--- config.mk ---
export PLATFORM = asap7
export DESIGN_NAME = freqdiv_multi
export DESIGN_NICKNAME = d
export VERILOG_FILES = /design/src/rtl/freqdiv_multi.sv
export SDC_FILE = /design/constraint.sdc
export NUM_CORES = 2
export LEC_CHECK = 0
export BUFFER_PORTS_ARGS = -buffer_cell BUFx4_ASAP7_75t_R
export CELL_PAD_IN_SITES_DETAIL_PLACEMENT = 1
export CELL_PAD_IN_SITES_GLOBAL_PLACEMENT = 2
export CORE_MARGIN = 1
export CORE_UTILIZATION = 44
export CORNER = TC
export DETAILED_ROUTE_END_ITERATION = 16
export PLACE_DENSITY_LB_ADDON = 0.3
export SLEW_MARGIN = 25
export SYNTH_ARGS = -nofsm -noshare
export SYNTH_HDL_FRONTEND = slang
export SYNTH_SLANG_ARGS = --single-unit
--- constraint.sdc ---
# times in ps, capacitances in fF
create_clock -name clk100M -period 3370 [get_ports clk100M]
set_input_delay 674 -clock clk100M [delete_from_list [all_inputs] [get_ports clk100M]]
set_output_delay 674 -clock clk100M [all_outputs]
set_load 2 [all_outputs]
--- src/rtl/freqdiv_multi.sv ---
// Multi-channel programmable clock divider: per-channel period/high-time, end-of-period tick,
// shadowed configuration applied only on period boundaries, sync restart or while idle.
module freqdiv_multi #(
  parameter int unsigned CHANNELS   = 4,
  parameter int unsigned WIDTH      = 27,
  parameter int unsigned DEF_PERIOD = 100000000,
  parameter int unsigned DEF_HIGH   = 50000000,
  localparam int unsigned CW        = (CHANNELS > 1) ? $clog2(CHANNELS) : 1
) (
  input  logic                clk100M,
  input  logic                clr,
  input  logic [CHANNELS-1:0] en,
  input  logic                sync,
  input  logic                cfg_we,
  input  logic [CW-1:0]       cfg_ch,
  input  logic [WIDTH-1:0]    cfg_period,
  input  logic [WIDTH-1:0]    cfg_high,
  output logic                cfg_err,
  output logic [CHANNELS-1:0] cfg_pend,
  output logic [CHANNELS-1:0] clk_out,
  output logic [CHANNELS-1:0] tick
);

  localparam logic [0:0] StIdle = 1'b0;
  localparam logic [0:0] StRun  = 1'b1;

  localparam logic [WIDTH-1:0] DefPeriod = WIDTH'(DEF_PERIOD);
  localparam logic [WIDTH-1:0] DefHigh   = WIDTH'(DEF_HIGH);

  logic ch_ok;
  logic period_ok;
  logic wr_ok;
  logic cfg_err_q;

  // When CHANNELS fills the cfg_ch encoding every index is valid.
  if ((32'd1 << CW) == CHANNELS) begin : g_ch_full
    assign ch_ok = 1'b1;
  end else begin : g_ch_part
    assign ch_ok = (32'(cfg_ch) < CHANNELS);
  end

  assign period_ok = (cfg_period >= WIDTH'(2));
  assign wr_ok     = cfg_we && ch_ok && period_ok;

  always_ff @(posedge clk100M or posedge clr) begin
    if (clr) begin
      cfg_err_q <= 1'b0;
    end else begin
      cfg_err_q <= cfg_we && !(ch_ok && period_ok);
    end
  end

  assign cfg_err = cfg_err_q;

  for (genvar i = 0; i < CHANNELS; i++) begin : g_ch
    logic [0:0]       state_q, state_d;
    logic [WIDTH-1:0] cnt_q, cnt_d;
    logic [WIDTH-1:0] p_a_q, p_a_d, h_a_q, h_a_d;
    logic [WIDTH-1:0] p_s_q, p_s_d, h_s_q, h_s_d;
    logic             pend_q, pend_d;
    logic             clk_q, clk_d;
    logic             tick_q, tick_d;
    logic             wr;
    logic             wrap;
    logic             apply;

    assign wr    = wr_ok && (cfg_ch == CW'(i));
    assign wrap  = (state_q == StRun) && (cnt_q == p_a_q - WIDTH'(1));
    assign apply = (state_q == StIdle) || sync || wrap;

    // Apply reads the old shadow, so a write landing on the apply edge stays pending.
    always_comb begin
      p_a_d  = p_a_q;
      h_a_d  = h_a_q;
      p_s_d  = p_s_q;
      h_s_d  = h_s_q;
      pend_d = pend_q;
      if (apply) begin
        p_a_d  = p_s_q;
        h_a_d  = h_s_q;
        pend_d = 1'b0;
      end
      if (wr) begin
        p_s_d  = cfg_period;
        h_s_d  = cfg_high;
        pend_d = 1'b1;
      end
    end

    always_comb begin
      state_d = state_q;
      cnt_d   = cnt_q;
      case (state_q)
        StIdle: begin
          if (en[i]) begin
            state_d = StRun;
            cnt_d   = '0;
          end
        end
        default: begin
          if (!en[i]) begin
            state_d = StIdle;
            cnt_d   = '0;
          end else if (sync || wrap) begin
            cnt_d = '0;
          end else begin
            cnt_d = cnt_q + WIDTH'(1);
          end
        end
      endcase
      // Outputs registered from next-state values so they line up with cnt_q.
      clk_d  = (state_d == StRun) && (cnt_d < h_a_d);
      tick_d = (state_d == StRun) && (cnt_d == p_a_d - WIDTH'(1));
    end

    always_ff @(posedge clk100M or posedge clr) begin
      if (clr) begin
        state_q <= StIdle;
        cnt_q   <= '0;
        p_a_q   <= DefPeriod;
        h_a_q   <= DefHigh;
        p_s_q   <= DefPeriod;
        h_s_q   <= DefHigh;
        pend_q  <= 1'b0;
        clk_q   <= 1'b0;
        tick_q  <= 1'b0;
      end else begin
        state_q <= state_d;
        cnt_q   <= cnt_d;
        p_a_q   <= p_a_d;
        h_a_q   <= h_a_d;
        p_s_q   <= p_s_d;
        h_s_q   <= h_s_d;
        pend_q  <= pend_d;
        clk_q   <= clk_d;
        tick_q  <= tick_d;
      end
    end

    assign clk_out[i]  = clk_q;
    assign tick[i]     = tick_q;
    assign cfg_pend[i] = pend_q;
  end

endmodule

**Word level (Yosys, flattened, before mapping)**

Index checks and enable logic that the tools add are counted.

- Equality and inequality tests: 11
- Bitwise operators: 4
- Add/subtract/negate cells: 12
- $mul: 0
- Shift-type cells: 0
- Reduce and logical (&&, ||, !) cells: 36
- Divide/modulo/power cells: 0
- $lt $le $gt $ge: 5
- Multiplexer cells: 36

Operator list:

| cell | count |
|---|---|
| $mux W27 | 24 |
| $eq A27 B27 Y1 | 8 |
| $sub A27 B1 Y27 const B | 8 |
| $add A27 B1 Y27 const B | 4 |
| $lt A27 B27 Y1 | 4 |
| $ge A27 B2 Y1 const B | 1 |
| $logic_and A1 B1 Y1 | 18 |
| $logic_or A1 B1 Y1 | 12 |
| $mux W1 | 12 |
| $reduce_bool A2 Y1 | 4 |
| $eq A2 B2 Y1 const B | 2 |
| $not A1 Y1 | 4 |
| $eq A2 B1 Y1 const B | 1 |
| $logic_not A2 Y1 | 1 |
| $logic_not A1 Y1 | 1 |

- Memories: 0
- RAM bits: 0
- Latch bits: 0
- Register bits after elaboration: 557
- Bits of input ports: 64
- ROM bits: 0

**Logic depth before layout (Yosys ltp)**

- Depth in word-level cells: 9
- Depth in mapped cells: 21

**Worst setup path before layout**

Ideal clock, no wire load.

- Path kind: input to register
- From: input sync
- To: register g_ch[2].tick_q
- Arrival time: 1152.5 ps
- Path buffers: 2
- Setup slack: 2195.8 ps
- Stages on the path: 13
- Required time: 3348.3 ps
- Cell sequence: BUFx2 -> OR2x2 -> AO31x2 -> BUFx6f -> OR2x2 -> AO222x2 -> OR5x1 -> OR5x1 -> OR5x1 -> OR3x1 -> XNOR2x2 -> OA21x2 -> AND4x2

- Word-level cells in the longest chain between the ends: 6
- Elaborated cells on any way between the ends: 10
- Classes of those cells: add/sub (1); eq/ne (1); mux (4); reduce/logical (4)

RTL lines:

| element | line | text |
|---|---|---|
| start, declared | 13 | `input logic sync,` |
| $logic_or A1 B1 Y1, on equally long branches | 69, 104 |  |
| $logic_or A1 B1 Y1 or $mux W27 (tied branches) | 69, 104 |  |
| $mux W27, on equally long branches | 78, 101 |  |
| $sub A27 B1 Y27 or $mux W27 (tied branches) | 113, 93 |  |
| $eq A27 B27 Y1 * | 113 | `tick_d = (state_d == StRun) && (cnt_d == p_a_d - WIDTH'(1));` |
| $logic_and A1 B1 Y1 * | 113 |  |
| via g_ch[2].tick_d | 62 | `logic tick_q, tick_d;` |
| end signal, assigned | 136 | `tick_q <= tick_d;` |
| end, declared | 62 |  |

Mark *: on every way through the listed nets, which the timed path passes. The rest lies on a longest branch.
A chain may end at the register's enable or synchronous reset.

**Worst setup path after layout**

- From: input sync
- To: register g_ch[2].tick_q

- Word-level cells in the longest chain between the ends: 6
- Elaborated cells on any way between the ends: 10
- Classes of those cells: add/sub (1); eq/ne (1); mux (4); reduce/logical (4)

RTL lines:

| element | line | text |
|---|---|---|
| $logic_or A1 B1 Y1 (2 in a row) | 69 | `assign apply = (state_q == StIdle) \|\| sync \|\| wrap;` |
| $mux W27 | 78 | `if (apply) begin` |
| via g_ch[2].p_a_d[9] | 58 | `logic [WIDTH-1:0] p_a_q, p_a_d, h_a_q, h_a_d;` |
| $sub A27 B1 Y27 | 113 |  |
| $eq A27 B27 Y1 | 113 |  |
| $logic_and A1 B1 Y1 | 113 |  |
| via g_ch[2].tick_d | 62 |  |

The timed path passes the listed nets, and every way through them passes these cells.

==> impl_metrics.csv <==
group,metric,value,unit
floorplan,coreArea,1200,um2
yosys,avgSynthCellArea,0.141,um2
setup_path,crit_arrival,1341,ps
clocking,cts.path.max_buffers,3,
sta,slew_violations,0,
cells_and_area,area_growth,8.20,%
drt,wl_m3,6820,um
sta,fin_crit,1264,ps
clocking,cts_tree,"done",
yosys,syn_inst,3788,
yosys,seq_area_frac_synth,0.396,
setup_path,cp-start-kind,"input port",
clocking,cts-root-buf,"BUFx8",
yosys,synthDistinctLibCells,46,
clocking,cts.sinks,557,
clocking,holdBufCountCts,0,
cells_and_area,antenna_cells,0,
drt,via_per_inst,8.19,
floorplan,initial_core_util,0.443,
worst_hold_path,worst_hold_path_type,"flop to flop",
setup_path,crit_type,"input port to flop",
global_route,grt-ovfl-total,0,
sta,fin_crit_sh,0.375,
sta,final.setup.tns,0,ps
floorplan,die_x,36.8,um
sta,final.setup_skew,10.8,ps
setup_path,cp_max_fo,57,
global_route,use_m4,0.0208,
drt,final_antenna_net_count,0,
setup_path,cp-endpoint,"g_ch[2].tick_q",
drt,routedWlPerCell,3.00,um
setup_path,r2r-start,"g_ch[1].p_a_q[0]",
clocking,cts_resized,0,
clocking,postCtsSetupBuffers,0,
sta,hold_viol_final,0,
drt,vias,37600,
yosys,synth_seq_cells,557,
setup_path,critPathCaptureType,"flop",
clocking,clk_latency,99,ps
cells_and_area,n_fill_cell,7721,
cells_and_area,nets,4312,
drt,wl_m2,5630,um
setup_path,worstSetupStartpoint,"sync",
yosys,netlist.area_leader.share,0.396,
placed_design,portBuffers,76,
drt,drtIter0Drc,852,
cells_and_area,final_core_util,0.480,
setup_path,regToRegSetupSlack,2327,ps
cells_and_area,layout_common_cells,"557 x DFFASRHQNx1, 557 x TIEHIx1, 351 x INVx1",
sta,setup_viol_count_final,0,
yosys,synthesis.area,533,um2
run,max-cap-violations,0,
yosys,synthTopCellsByArea,"DFFASRHQNx1 40%, XNOR2x2 7.6%, OA21x2 6.1%",
drt,drtPass1Iterations,4,
setup_path,critPathRequiredTime,3446,ps
global_route,grt_usage,0.120,
yosys,yosysWarningCount,1,
yosys,yosysTopAreaCell,"DFFASRHQNx1",
drt,wl_m4,1070,um
clocking,htreeDepth,2,
sta,rsz0062_at_grt,"no",
yosys,ys.flop_type,"DFFASRHQNx1",
setup_path,r2r_end,"g_ch[1].tick_q",
clocking,clk_pin_slew,17,ps
floorplan,io_pins,77,
yosys,async_flop_share,1.00,
floorplan,fp.dieH,36.8,um
outcome,status,"complete, no violations",
floorplan,fp.dieArea,1350,um2
floorplan,placementRows,128,
global_route,m3_usage,0.245,
global_route,grt_busiest_layer,"M2",
sta,relSlewSlack,0.236,
placed_design,dp_hpwl,9920,um
clocking,cts_buffers,35,
global_route,grt_start_max_net_pins,113,
cells_and_area,drive_above_1_share,0.301,
global_route,grt_pass1_vias,33300,
power_and_ir_drop,leakagePower,418,nW
sta,worstMarginPinSlew,245,ps
setup_path,ff2ff_path_depth,16,
global_route,m2_usage,0.301,
global_route,grt_pass1_wl,20200,um
power_and_ir_drop,peakVddDrop,0.000392,V
placed_design,place_congestion,0.583,
sta,fmax,791,MHz
drt,remaining_drc_errors,0,
power_and_ir_drop,powerDensity,897,nW/um2
drt,routed_wl,13800,um
==> cells in the mapped netlist, types with 49 or more instances <==
cell,n
AND2x2,220
AND3x1,183
AND4x1,125
AND5x1,49
AO21x1,217
AOI21x1,111
BUFx2,231
DFFASRHQNx1,557
INVx1,352
NAND2x1,328
NOR2x1,116
OA211x2,65
OA21x2,318
OAI21x1,64
OR2x2,77
OR3x1,110
OR4x1,50
XNOR2x2,253
XOR2x2,75
==> metrics by stage <==
| stage | worst slack (ps) | std cells | area [um2] | hold slack, ps | power (mW) |
|---|---|---|---|---|---|
| 2_1_floorplan | 256 | 4344 | 557 | 55.1 | 0.346 |
| 3_3_place_gp | 2020 | 4525 | 559 | 57.4 | 0.361 |
| 3_5_place_dp | 2013 | 4525 | 559 | 57.7 | 0.362 |
| 4_1_cts | 2117 | 4587 | 574 | 57.4 | 0.519 |
| 5_1_grt | 2094 | 4594 | 577 | 57.9 | 0.533 |
| 6_report | 2106 | 4594 | 577 | 56.9 | 0.517 |
==> worst max-delay path: stages <==
cell	delay [ps]
BUFx4	32
OR2x2	33
AO31x2	73
BUFx3	96
AND2x2	45
AO21x2	24
INVx1	23
OR3x1	43
OR5x1	64
OR5x1	62
OR3x1	43
XNOR2x2	33
OA21x2	21
AND4x2	33
==> power by group <==
part | total, mW | internal (mW) | switching [mW] | leakage [nW]
registers | 0.222 | 0.195 | 0.0265 | 101
clock network | 0.157 | 0.0814 | 0.0756 | 21.4
logic | 0.138 | 0.0697 | 0.0684 | 296
==> kinds of logic after synthesis <==
group	share of synthesized area
XOR/XNOR	0.0987
AO/OA/AOI/OAI	0.198
adder cells (fa/ha/maj)	0.0103
flip-flops	0.396
AND/OR/NAND/NOR	0.235
buffers and inverters	0.0620
other	0.0000821
==> state kept, by name, indices dropped and copies added (netlist names) <==
register / cells
g_ch.h_a_q: 108
g_ch.p_s_q: 108
g_ch.pend_q: 4
g_ch.p_a_q: 108
cfg_err: 1
g_ch.cnt_q: 108
g_ch.tick_q: 4
g_ch.clk_q: 4
g_ch.h_s_q: 108
g_ch.state_q: 4
==> cell type report <==
| class | count | area, um2 | share of cell area |
|---|---|---|---|
| sequential | 557 | 211 | 0.366 |
| tap | 321 | 9.36 | 0.0162 |
| clock inverter | 14 | 1.98 | 0.00344 |
| tie | 557 | 24.4 | 0.0422 |
| clock buffer | 48 | 12.7 | 0.0221 |
| timing repair buffer | 105 | 12.8 | 0.0222 |
| multi-input combinational | 2639 | 289 | 0.501 |
| inverter | 353 | 15.5 | 0.0269 |
==> metal layers <==
layer	up-vias	share of wire
M1	13300	-
M2	22300	0.41
M4	184	0.078
M6	0	0
M5	0	0.019
M7	-	0
M3	1821	0.50
==> how the worst min path moves through the flow <==
stage                       endpoint  cells after the start             start
floorplan             g_ch[0].pend_q                      1    g_ch[0].pend_q
global placement      g_ch[0].pend_q                      1    g_ch[0].pend_q
detailed placement    g_ch[0].pend_q                      1    g_ch[0].pend_q
CTS                   g_ch[0].pend_q                      1    g_ch[0].pend_q
global route          g_ch[0].pend_q                      1    g_ch[0].pend_q
finish              g_ch[2].h_a_q[1]                      1  g_ch[2].h_a_q[1]
(Power assumes the default switching activity.)
